File: src/rtl/cs_sched_pkg.sv
// Shared types and helpers for the chip-select round-robin scheduler.
// The rr_pick helper is also used by other shared-resource arbiters.
package cs_sched_pkg;

    localparam int NUM_REQ = 8;
    localparam int SEL_W   = 3;

    typedef enum logic [1:0] {
        ST_IDLE  = 2'd0,
        ST_GRANT = 2'd1,
        ST_GAP   = 2'd2
    } state_e;

    // Returns {found, index}. The search starts at ptr and moves upward,
    // wrapping 7->0, so the requester closest above ptr wins.
    function automatic logic [SEL_W:0] rr_pick(input logic [NUM_REQ-1:0] req,
                                               input logic [SEL_W-1:0]   ptr);
        logic [SEL_W:0]   res;
        logic [SEL_W-1:0] idx;
        res = '0;
        // Walk offsets high to low so the smallest offset is written last.
        for (int k = NUM_REQ - 1; k >= 0; k--) begin
            idx = ptr + SEL_W'(k);
            if (req[idx]) begin
                res = {1'b1, idx};
            end
        end
        return res;
    endfunction

endpackage

File: src/rtl/rr_arb8.sv
// Combinational 8-way round-robin priority picker.
// The caller owns the pointer; this block only searches from it.
module rr_arb8
    import cs_sched_pkg::*;
(
    input  logic [NUM_REQ-1:0] req_i,
    input  logic [SEL_W-1:0]   ptr_i,
    output logic               valid_o,
    output logic [SEL_W-1:0]   idx_o
);

    logic [SEL_W:0] pick;

    always_comb begin
        pick    = rr_pick(req_i, ptr_i);
        valid_o = pick[SEL_W];
        idx_o   = pick[SEL_W-1:0];
    end

endmodule

File: src/rtl/cs_rr_scheduler.sv
// Round-robin owner of a 3-to-8 active-low chip-select decoder.
// Each grant is a bounded slot followed by an optional all-deselected gap.
//
// state    | meaning
// ---------+-----------------------------------------------------------
// ST_IDLE  | no grant, decoder disabled, waiting for any request
// ST_GRANT | one requester owns the decoder, slot counter running
// ST_GAP   | turnaround, decoder disabled, gap counter running
module cs_rr_scheduler
    import cs_sched_pkg::*;
#(
    parameter int SLOT_W     = 4,
    parameter int GAP_CYCLES = 1
) (
    input  logic               clk,
    input  logic               rst,
    input  logic [NUM_REQ-1:0] req,
    input  logic [SLOT_W-1:0]  slot_len,
    output logic               enb,
    output logic [SEL_W-1:0]   sel,
    output logic [NUM_REQ-1:0] gnt,
    output logic               busy
);

    localparam logic [2:0] GAP_LD = 3'(GAP_CYCLES);

    state_e              state_q, state_d;
    logic [SEL_W-1:0]    ptr_q, ptr_d;
    logic [SEL_W-1:0]    sel_q, sel_d;
    logic                enb_q, enb_d;
    logic [NUM_REQ-1:0]  gnt_q, gnt_d;
    logic                busy_q, busy_d;
    logic [SLOT_W-1:0]   slot_cnt_q, slot_cnt_d;
    logic [2:0]          gap_cnt_q, gap_cnt_d;

    logic [SEL_W-1:0]    arb_ptr;
    logic                arb_valid;
    logic [SEL_W-1:0]    arb_idx;
    logic [SLOT_W-1:0]   slot_ld;
    logic                start_grant;
    logic                grant_end;

    // A grant ending with no gap re-arbitrates from the advanced pointer
    // in the same edge, so the picker sees sel+1 rather than ptr_q.
    always_comb begin
        arb_ptr = ptr_q;
        if (state_q == ST_GRANT) begin
            arb_ptr = sel_q + SEL_W'(1);
        end
    end

    rr_arb8 u_arb (
        .req_i   (req),
        .ptr_i   (arb_ptr),
        .valid_o (arb_valid),
        .idx_o   (arb_idx)
    );

    always_comb begin
        slot_ld = slot_len;
        if (slot_len == '0) begin
            slot_ld = SLOT_W'(1);
        end
    end

    always_comb begin
        grant_end = (slot_cnt_q == SLOT_W'(1)) || !req[sel_q];
    end

    always_comb begin
        state_d     = state_q;
        ptr_d       = ptr_q;
        sel_d       = sel_q;
        enb_d       = enb_q;
        gnt_d       = gnt_q;
        slot_cnt_d  = slot_cnt_q;
        gap_cnt_d   = gap_cnt_q;
        start_grant = 1'b0;

        case (state_q)
            ST_IDLE: begin
                enb_d = 1'b1;
                gnt_d = '0;
                if (arb_valid) begin
                    start_grant = 1'b1;
                end
            end

            ST_GRANT: begin
                if (grant_end) begin
                    ptr_d = sel_q + SEL_W'(1);
                    enb_d = 1'b1;
                    gnt_d = '0;
                    if (GAP_CYCLES > 0) begin
                        state_d   = ST_GAP;
                        gap_cnt_d = GAP_LD;
                    end else if (arb_valid) begin
                        start_grant = 1'b1;
                    end else begin
                        state_d = ST_IDLE;
                    end
                end else begin
                    slot_cnt_d = slot_cnt_q - SLOT_W'(1);
                end
            end

            ST_GAP: begin
                enb_d = 1'b1;
                gnt_d = '0;
                // <=1 rather than ==1 so a zero count can never stall here.
                if (gap_cnt_q <= 3'd1) begin
                    if (arb_valid) begin
                        start_grant = 1'b1;
                    end else begin
                        state_d = ST_IDLE;
                    end
                end else begin
                    gap_cnt_d = gap_cnt_q - 3'd1;
                end
            end

            default: begin
                state_d = ST_IDLE;
                enb_d   = 1'b1;
                gnt_d   = '0;
            end
        endcase

        if (start_grant) begin
            state_d    = ST_GRANT;
            sel_d      = arb_idx;
            gnt_d      = NUM_REQ'(1) << arb_idx;
            enb_d      = 1'b0;
            slot_cnt_d = slot_ld;
        end

        busy_d = (state_d != ST_IDLE);
    end

    always_ff @(posedge clk or posedge rst) begin
        if (rst) begin
            state_q    <= ST_IDLE;
            ptr_q      <= '0;
            sel_q      <= '0;
            enb_q      <= 1'b1;
            gnt_q      <= '0;
            busy_q     <= 1'b0;
            slot_cnt_q <= '0;
            gap_cnt_q  <= '0;
        end else begin
            state_q    <= state_d;
            ptr_q      <= ptr_d;
            sel_q      <= sel_d;
            enb_q      <= enb_d;
            gnt_q      <= gnt_d;
            busy_q     <= busy_d;
            slot_cnt_q <= slot_cnt_d;
            gap_cnt_q  <= gap_cnt_d;
        end
    end

    assign enb  = enb_q;
    assign sel  = sel_q;
    assign gnt  = gnt_q;
    assign busy = busy_q;

endmodule

File: config.mk
export PLATFORM = asap7
export DESIGN_NAME = cs_rr_scheduler
export DESIGN_NICKNAME = d
export VERILOG_FILES = /design/src/rtl/cs_sched_pkg.sv /design/src/rtl/rr_arb8.sv /design/src/rtl/cs_rr_scheduler.sv
export SDC_FILE = /design/constraint.sdc
export NUM_CORES = 1
export LEC_CHECK = 0
export BUFFER_PORTS_ARGS = -buffer_cell BUFx2_ASAP7_75t_R
export CAP_MARGIN = 30
export CORE_ASPECT_RATIO = 1.4
export CORE_MARGIN = 1
export CORE_UTILIZATION = 30
export CORNER = BC
export CTS_BUF_LIST = BUFx2_ASAP7_75t_R BUFx4_ASAP7_75t_R BUFx8_ASAP7_75t_R
export CTS_CLUSTER_SIZE = 40
export DETAILED_ROUTE_END_ITERATION = 12
export PLACE_DENSITY = 0.52
export SLEW_MARGIN = 20
export SYNTH_ARGS = -nofsm -noshare
export SYNTH_HDL_FRONTEND = slang
export SYNTH_SLANG_ARGS = --single-unit
File: constraint.sdc
# times in ps, capacitances in fF
create_clock -name clk -period 299 [get_ports clk]
set_input_delay 44.85 -clock clk [delete_from_list [all_inputs] [get_ports clk]]
set_output_delay 44.85 -clock clk [all_outputs]
set_load 0.5 [all_outputs]
==> results_dict.tcl, run 1 <==
set metrics [dict create \
    row_count 48 \
    drt-initial-drc-count 72 \
    yosysSeqAreaShare_pct 25.0 \
    clock_skew_ps 2.84 \
    ioPinCount 27 \
    die-area_um2 176 \
    yosysWarnings 1 \
    insertion_delay_ps 41 \
    period_share_pct 104 \
    cp-start-kind "flop" \
    area_delta_synth_final_pct 28.1 \
    port_buffers 26 \
    mappedNetlistArea_um2 37.9 \
    wl_per_cell_um 2.01 \
    required_ps 326 \
    die_x_um 11.5 \
    grt_setup_unrepaired "true" \
    status "finished, violations left" \
    grt_pass1_wl_um 1590 \
    core_area_um2 122 \
    wl_m2_um 345 \
    vias_per_cell 6.73 \
    clkSlewWorstSetupHoldPaths_ps 20 \
    initial_core_util_pct 31.0 \
    setup_viol 11 \
    antenna_cells 0 \
    clockRootBuffer "BUFx4" \
    ant_nets 0 \
    vias 3380 \
    wl_m4_um 44 \
    finalHoldViolCount 0 \
    drcViolationCount 0 \
    drv_slew 0 \
    place.detailed.hpwl_um 804 \
    drt-total-wl_um 1010 \
    finalWeightedCongestion 0.574 \
    finalCriticalPeriod_ps 312 \
    layout-drive-gt1-share_pct 49.3 \
    fin_nets 421 \
    ys_seq_elements 25 \
    r2r_setup_slack_ps -13 \
    cts_hold_buf 0 \
    h-tree-depth 1 \
    hp-class "in2reg" \
    fmaxAchievable_mhz 3200 \
    grt_pass1_vias 3166 \
    cts.sinks 25 \
    layout_setup_ws_ps -13.4 \
    avgSynthCellArea_um2 0.122 \
    worst-path-max-fanout 8 \
    cp.arrival_ps 339 \
    synth_cells 312 \
    grt-ovfl-total 0 \
    worstSetupPathType "reg2reg" \
    failed_checks "setup timing" \
    track_usage_pct 6.99 \
    wl_m3_um 590 \
    grt_max_degree 26 \
    cts_tree "done" \
    die_h_um 15.3 \
    clk_path_buf_depth 2 \
    critPathCaptureType "flop" \
    ys_types 37 \
    cts_made_buffers 3 \
    maxCapViolations 0 \
    relSlewSlack_pct 81.3 \
    tightest_slew_ps 59.9 \
    fin_tns_setup_ps -116 \
    dr.pass1.iters 4 \
]
cell type report:
class | instances | area [um2]
multi-input combinational | 237 | 25.6
sequential | 25 | 9.48
timing repair buffer | 86 | 7.89
tie | 25 | 1.09
inverter | 28 | 1.30
tap | 96 | 2.80
clock buffer | 4 | 0.379
fill | 659 | 73.9
timing repair inverter | 1 | 0.0583
final timing paths:
kind                               from             to  depth (start not counted)
max                              sel[0]         gnt[1]                         13
min                         slot_len[1]  slot_cnt_q[1]                          2
max reg2reg                      sel[0]         gnt[1]                         13
min reg2reg                gap_cnt_q[2]   gap_cnt_q[1]                          1
max in group asynchronous           rst            enb                          3
min in group asynchronous           rst         gnt[7]                          3
registers in the layout (all words and copies together), names as in the netlist:
register,cells
sel,3
slot_cnt_q,4
gnt,8
ptr_q,3
enb,1
gap_cnt_q,3
state_q,2
busy,1
layout by cell type, fill, tap and decap left out, types with 8 or more instances in the layout:
cell         instances
BUFx3               46
BUFx2               28
DFFASRHQNx1         25
TIEHIx1             25
INVx1               24
OA211x2             23
AND2x2              22
AND3x1              20
AO21x1              19
OA21x2              17
NAND2x1             17
AND4x1              15
OR2x2               15
BUFx6f              13
OR3x1               11
AO32x1              10
OR4x1                8
XNOR2x2              8
worst max-delay path: stages, from the launching register on:
cell and delay (ps):
DFFASRHQNx1 44, BUFx6f 19, BUFx6f 15, AND2x4 15, AND3x1 12, OR4x1 32
OA33x2 34, BUFx3 16, NAND2x1 7, AO21x1 18, AO211x2 20, AO31x2 17
AO221x1 24, AO32x1 21
layer usage:
metal	vias up	share of wire [%]	global-route usage (%)
M6	0	0	0
M2	1888	34	13.6
M3	151	58	17.3
M5	0	2.9	1.30
M7	-	0	0
M1	1310	-	-
M4	31	4.4	1.08
cells by family after synthesis:
group,share of synthesized area (%)
other,0.115
XOR/XNOR,3.84
buffers and inverters,8.11
AO/OA/AOI/OAI,31.4
AND/OR/NAND/NOR,31.5
flip-flops,25.0
cell usage after synthesis, drive strengths merged:
library cell	number	area, um2
OA211	23	2.68
INV	28	1.25
AOI211	4	0.700
OR5	2	0.233
OR4	10	1.04
AOI21	5	0.583
AO211	2	0.467
NAND2	19	1.72
OR2	15	1.31
AOI22	1	0.146
OAI21	6	0.700
AND3	22	1.92
NOR2	6	0.525
XNOR2	9	1.46
DFFASRHQN	25	9.48
BUF	21	1.82
AND2	24	2.10
AND4	15	1.53
OA33	3	0.437
AO22	2	0.262
AO32	10	1.17
AO21	22	1.92
NAND3	1	0.292
AOI221	1	0.204
AO31	1	0.233
OR3	11	0.962
OA21	17	1.74
NOR3	2	0.321
OA221	1	0.233
AO221	3	0.437
TIEHI	1	0.0437
through the flow:
step | setup slack [ps] | area, um2 | instances | util [%] | hold slack (ps)
final | -13.4 | 48.6 | 502 | 39.7 | 20.6
after global routing | -20.7 | 48.6 | 502 | 39.7 | 19.5
after CTS | -11.0 | 48.5 | 502 | 39.6 | 20.3
after detailed placement | -11.0 | 47.2 | 491 | 38.5 | 40.6
after global placement | -10.3 | 47.2 | 491 | 38.5 | 40.5
after floorplan | -8.08 | 39.1 | 336 | - | 38.5
timing repair:
action / 4_1_cts / 5_1_grt
gates resized for setup: 10 / 5
setup endpoints to repair: 12 / 16
hold endpoints to repair: 0 / 0
setup buffers: 5 / 0
gates cloned: 2 / 0
pin swaps: 9 / 5
Power of run 1 is left out: the tool's default activity adds up to more than one toggle a clock period on the data nets, which glitch-free logic cannot reach.
==> run 2: changes to the inputs <==
- CORE_UTILIZATION: 30 -> 39
- PLACE_DENSITY: 0.52 -> 0.62
==> run 2 against run 1 <==
The run still ends with setup timing unresolved. Sequential cell count unchanged. Worst hold slack worse by 2.7 ps. First-iteration DRC count is 21% lower. Critical endpoint is now gnt[7]. Setup slack improved by 0.22 ps. Die area decreased by 20%. Final cell count down 0.20%. Register-to-register slack barely moved.
==> results_dict.tcl, run 2 (synthesized netlist as in run 1, its figures left out) <==
set metrics [dict create \
    maxCapViolations 0 \
    failed_checks "setup timing" \
    wl_per_cell_um 1.83 \
    grt_setup_unrepaired "true" \
    clk_path_buf_depth 2 \
    core_area_um2 93.7 \
    grt-ovfl-total 0 \
    path_buf_inv 2 \
    fmaxAchievable_mhz 3200 \
    place.detailed.hpwl_um 749 \
    area_delta_synth_final_pct 29.8 \
    die-area_um2 141 \
    layout_setup_ws_ps -13.1 \
    layout-drive-gt1-share_pct 49.2 \
    worst-path-max-fanout 7 \
    drcViolationCount 0 \
    antenna_cells 0 \
    drv_slew 0 \
    row_count 42 \
    period_share_pct 104 \
    initial_core_util_pct 40.5 \
    ioPinCount 27 \
    grt_max_degree 26 \
    clockRootBuffer "BUFx4" \
    insertion_delay_ps 42 \
    finalCriticalPeriod_ps 312 \
    critPathMaxStageDelay_ps 44 \
    cts.sinks 25 \
    vias 3355 \
    cp.arrival_ps 341 \
    setup_viol 11 \
    layout_common_cells "58 x BUFx3, 26 x BUFx2, 25 x INVx1, 25 x DFFASRHQNx1, 25 x TIEHIx1" \
    cts_tree "done" \
    fin_nets 432 \
    track_usage_pct 8.07 \
    clkSlewWorstSetupHoldPaths_ps 24 \
    drt-initial-drc-count 57 \
    relSlewSlack_pct 50.6 \
    final_common_cell "BUFx3" \
    dpl_cell_area_um2 47.5 \
    clock_skew_ps 3.55 \
    dr.pass1.iters 5 \
    h-tree-depth 1 \
    worst_path_most_repeated_cell "BUFx6f" \
    cts_made_buffers 3 \
    vias_per_cell 6.70 \
    critical-path-top-delay-family "compound AO/OA/AOI/OAI gates" \
    final_cell_area_um2 49.2 \
    port_buffers 26 \
    grt_pass1_wl_um 1490 \
    drt-total-wl_um 916 \
    ant_nets 0 \
    required_ps 328 \
    finalWeightedCongestion 0.578 \
    finalNonFillerCells 501 \
    placedCellCount 487 \
    status "finished, violations left" \
    crit_slowest_cell "DFFASRHQNx1" \
    tightest_slew_ps 158 \
    crit_chain "BUFx6f > OA21x2 > OR4x2 > BUFx6f > OA211x2 > AO22x1 > AOI21x1 > AND3x1 > NAND2x1 > AO31x2 > AOI221x1 > AO32x1" \
    worstSetupPathType "reg2reg" \
    grt_pass1_vias 3242 \
    cts_hold_buf 0 \
    finalHoldViolCount 0 \
    largest_register_ffs 8 \
    cp-start-kind "flop" \
    critPathCaptureType "flop" \
    die_h_um 13.7 \
    die_x_um 10.3 \
    final_util_pct 52.6 \
    hp-class "in2reg" \
]
run 2: final cells by class:
class                   count  area [um2]
flip-flops and latches     25        9.48
tie cells                  25        1.09
clock buffers               3       0.306
fillers                   541        44.5
inverters                  28        1.28
repair buffers             98        9.01
multi-input cells         237        25.5
well taps                  84        2.45
clock inverters             1      0.0875
run 2: per-layer routing:
| metal | track usage [%] | vias to the layer above | wire length [um] |
|---|---|---|---|
| M1 | - | 1332 | - |
| M2 | 15.6 | 1821 | 310 |
| M3 | 20.0 | 172 | 529 |
| M4 | 1.21 | 30 | 54 |
| M5 | 1.54 | 0 | 21 |
| M6 | 0 | 0 | 0 |
| M7 | 0 | - | 0 |
run 2: per-stage QoR:
stage               setup slack, ps  hold slack [ps]  setup TNS, ps
floorplan                     -8.08             38.5          -69.1
global placement              -11.3             41.5           -102
detailed placement            -12.9             41.9           -120
CTS                           -13.1             18.9           -101
global route                  -20.8             16.6           -202
finish                        -13.1             18.0           -127
run 2: worst paths after layout:
| path | startpoint | to | slack [ps] | depth (start not counted) |
|---|---|---|---|---|
| worst min-delay path | slot_len[1] | slot_cnt_q[1] | 18 | 2 |
| max in group asynchronous | rst | enb | 204 | 2 |
| min in group asynchronous | rst | busy | 39 | 2 |
| worst min register to register | gap_cnt_q[2] | gap_cnt_q[1] | 41 | 1 |
| worst max-delay path | sel[0] | gnt[7] | -13 | 12 |
| worst max register to register | sel[0] | gnt[7] | -13 | 12 |
run 2: repair_timing:
| action | in CTS | in global routing |
|---|---|---|
| endpoints found under the hold margin | 0 | 0 |
| setup buffers | 10 | 0 |
| setup endpoints to repair | 11 | 11 |
| resized for setup | 8 | 0 |
| pin swaps | 18 | 4 |
Power of run 2 is left out for the same reason.
==> run 3: changes to the inputs <==
- GPL_TIMING_DRIVEN: not set -> 0
- REMOVE_ABC_BUFFERS: not set -> 1
==> run 3 against run 2 <==
The run still ends with setup timing unresolved. Critical path depth decreased by 1. Sequential cell count did not move. Via count decreased by 1.3%. Sequential share of layout area grew 1.1 points. Maximum frequency decreased by 1.6%. Setup slack lost 5.0 ps. Clock skew decreased by 0.94 ps. Routed wire length is 0.87% higher. Die area is the same. Largest cell class unchanged. Highest routed layer unchanged.
==> results_dict.tcl, run 3 (synthesized netlist as in run 1, its figures left out) <==
set metrics [dict create \
    dr.pass1.iters 3 \
    fmaxAchievable_mhz 3150 \
    port_buffers 26 \
    hp-class "in2reg" \
    core_area_um2 93.7 \
    relSlewSlack_pct 51.2 \
    worst-path-max-fanout 11 \
    drt-initial-drc-count 102 \
    failed_checks "setup timing" \
    period_share_pct 106 \
    status "finished, violations left" \
    die-area_um2 141 \
    grt_max_degree 26 \
    die_h_um 13.7 \
    clkSlewWorstSetupHoldPaths_ps 21 \
    critPathCaptureType "flop" \
    h-tree-depth 1 \
    grt_pass1_vias 3033 \
    clock_skew_ps 2.60 \
    insertion_delay_ps 41 \
    fin_nets 400 \
    wl_per_cell_um 1.97 \
    vias_per_cell 7.06 \
    largest_register_ffs 8 \
    maxCapViolations 0 \
    required_ps 337 \
    cts_tree "done" \
    place.detailed.hpwl_um 635 \
    worstSetupPathType "reg2reg" \
    layout_common_cells "27 x BUFx2, 25 x DFFASRHQNx1, 25 x TIEHIx1, 25 x BUFx3" \
    final_cell_area_um2 46.6 \
    layout-drive-gt1-share_pct 47.8 \
    ant_nets 0 \
    initial_core_util_pct 40.5 \
    layout_setup_ws_ps -18.1 \
    track_usage_pct 8.02 \
    final_common_cell "BUFx2" \
    die_x_um 10.3 \
    wl_m2_um 332 \
    finalWeightedCongestion 0.546 \
    clockRootBuffer "BUFx4" \
    tightest_slew_ps 156 \
    cp.arrival_ps 355 \
    vias 3313 \
    area_delta_synth_final_pct 22.8 \
    grt_setup_unrepaired "true" \
    cts_made_buffers 3 \
    drcViolationCount 0 \
    clk_path_buf_depth 2 \
    finalCriticalPeriod_ps 317 \
    drv_slew 0 \
    dpl_cell_area_um2 41.5 \
    antenna_cells 0 \
    grt_pass1_wl_um 1490 \
    setup_viol 12 \
    grt-ovfl-total 0 \
    wl_m4_um 58 \
    finalHoldViolCount 0 \
    ioPinCount 27 \
    cp-start-kind "flop" \
    row_count 42 \
    drt-total-wl_um 924 \
    wl_m3_um 523 \
    cts.sinks 25 \
]
[run 3: cell count changes in the layout (fill, tap and decap cells not counted), moves of 2 or more]
cell and change:
OR4x2 +4, AO21x2 +3, AND3x1 -2, OR4x1 -4, AO21x1 -3, INVx2 +2, INVx1 -2, BUFx6f -3
BUFx3 -33
[run 3: routing by layer]
metal	global-route usage, %	part of all wire, %	up-vias
M6	0	0	0
M7	0	0	-
M5	1.15	0.87	0
M3	19.4	57	162
M2	16.9	36	1872
M1	-	-	1270
M4	0.731	6.3	9
[run 3: layout make-up]
cell class,count,area (um2)
repair buffers,63,5.76
fillers,549,47.1
clock inverters,1,0.0875
flip-flops and latches,25,9.48
repair inverters,2,0.117
well taps,84,2.45
inverters,28,1.36
clock buffers,3,0.306
tie cells,25,1.09
multi-input cells,238,25.9
[run 3: critical path, cell delays in order, from the launching register on]
cell and delay (ps):
DFFASRHQNx1 53, BUFx6f 18, INVx4 10, AO21x2 27, OA211x2 33, OA33x2 35
AO32x1 25, AO221x1 21, AO21x1 15, OA211x2 28, OA21x2 23, AO32x1 23
[run 3: repair_timing]
item,CTS,global route
endpoints found under the setup margin,20,12
gates resized for setup,27,4
setup buffers,28,7
pin swaps,13,6
hold buffers,0,0
cloned,5,0
[run 3: worst paths after layout]
path / startpoint / to / slack (ps) / cells past startpoint
max: state_q[0] / gnt[1] / -18 / 11
min: slot_len[1] / slot_cnt_q[1] / 21 / 2
max reg2reg: state_q[0] / gnt[1] / -18 / 11
min reg2reg: gap_cnt_q[2] / gap_cnt_q[1] / 40 / 1
max in group asynchronous: rst / enb / 202 / 2
min in group asynchronous: rst / gap_cnt_q[1] / 37 / 2
[run 3: per-stage QoR]
stage	setup slack [ps]	hold slack [ps]	util, %	instances	setup TNS [ps]
2_1_floorplan	-68.7	38.5	-	315	-963
3_3_place_gp	-106	39.5	44.3	425	-1674
3_5_place_dp	-109	40.6	44.3	425	-1718
4_1_cts	-17.6	21.0	48.8	462	-151
5_1_grt	-23.1	21.3	49.7	469	-231
6_report	-18.1	20.9	49.7	469	-164
Power of run 3 is left out for the same reason.
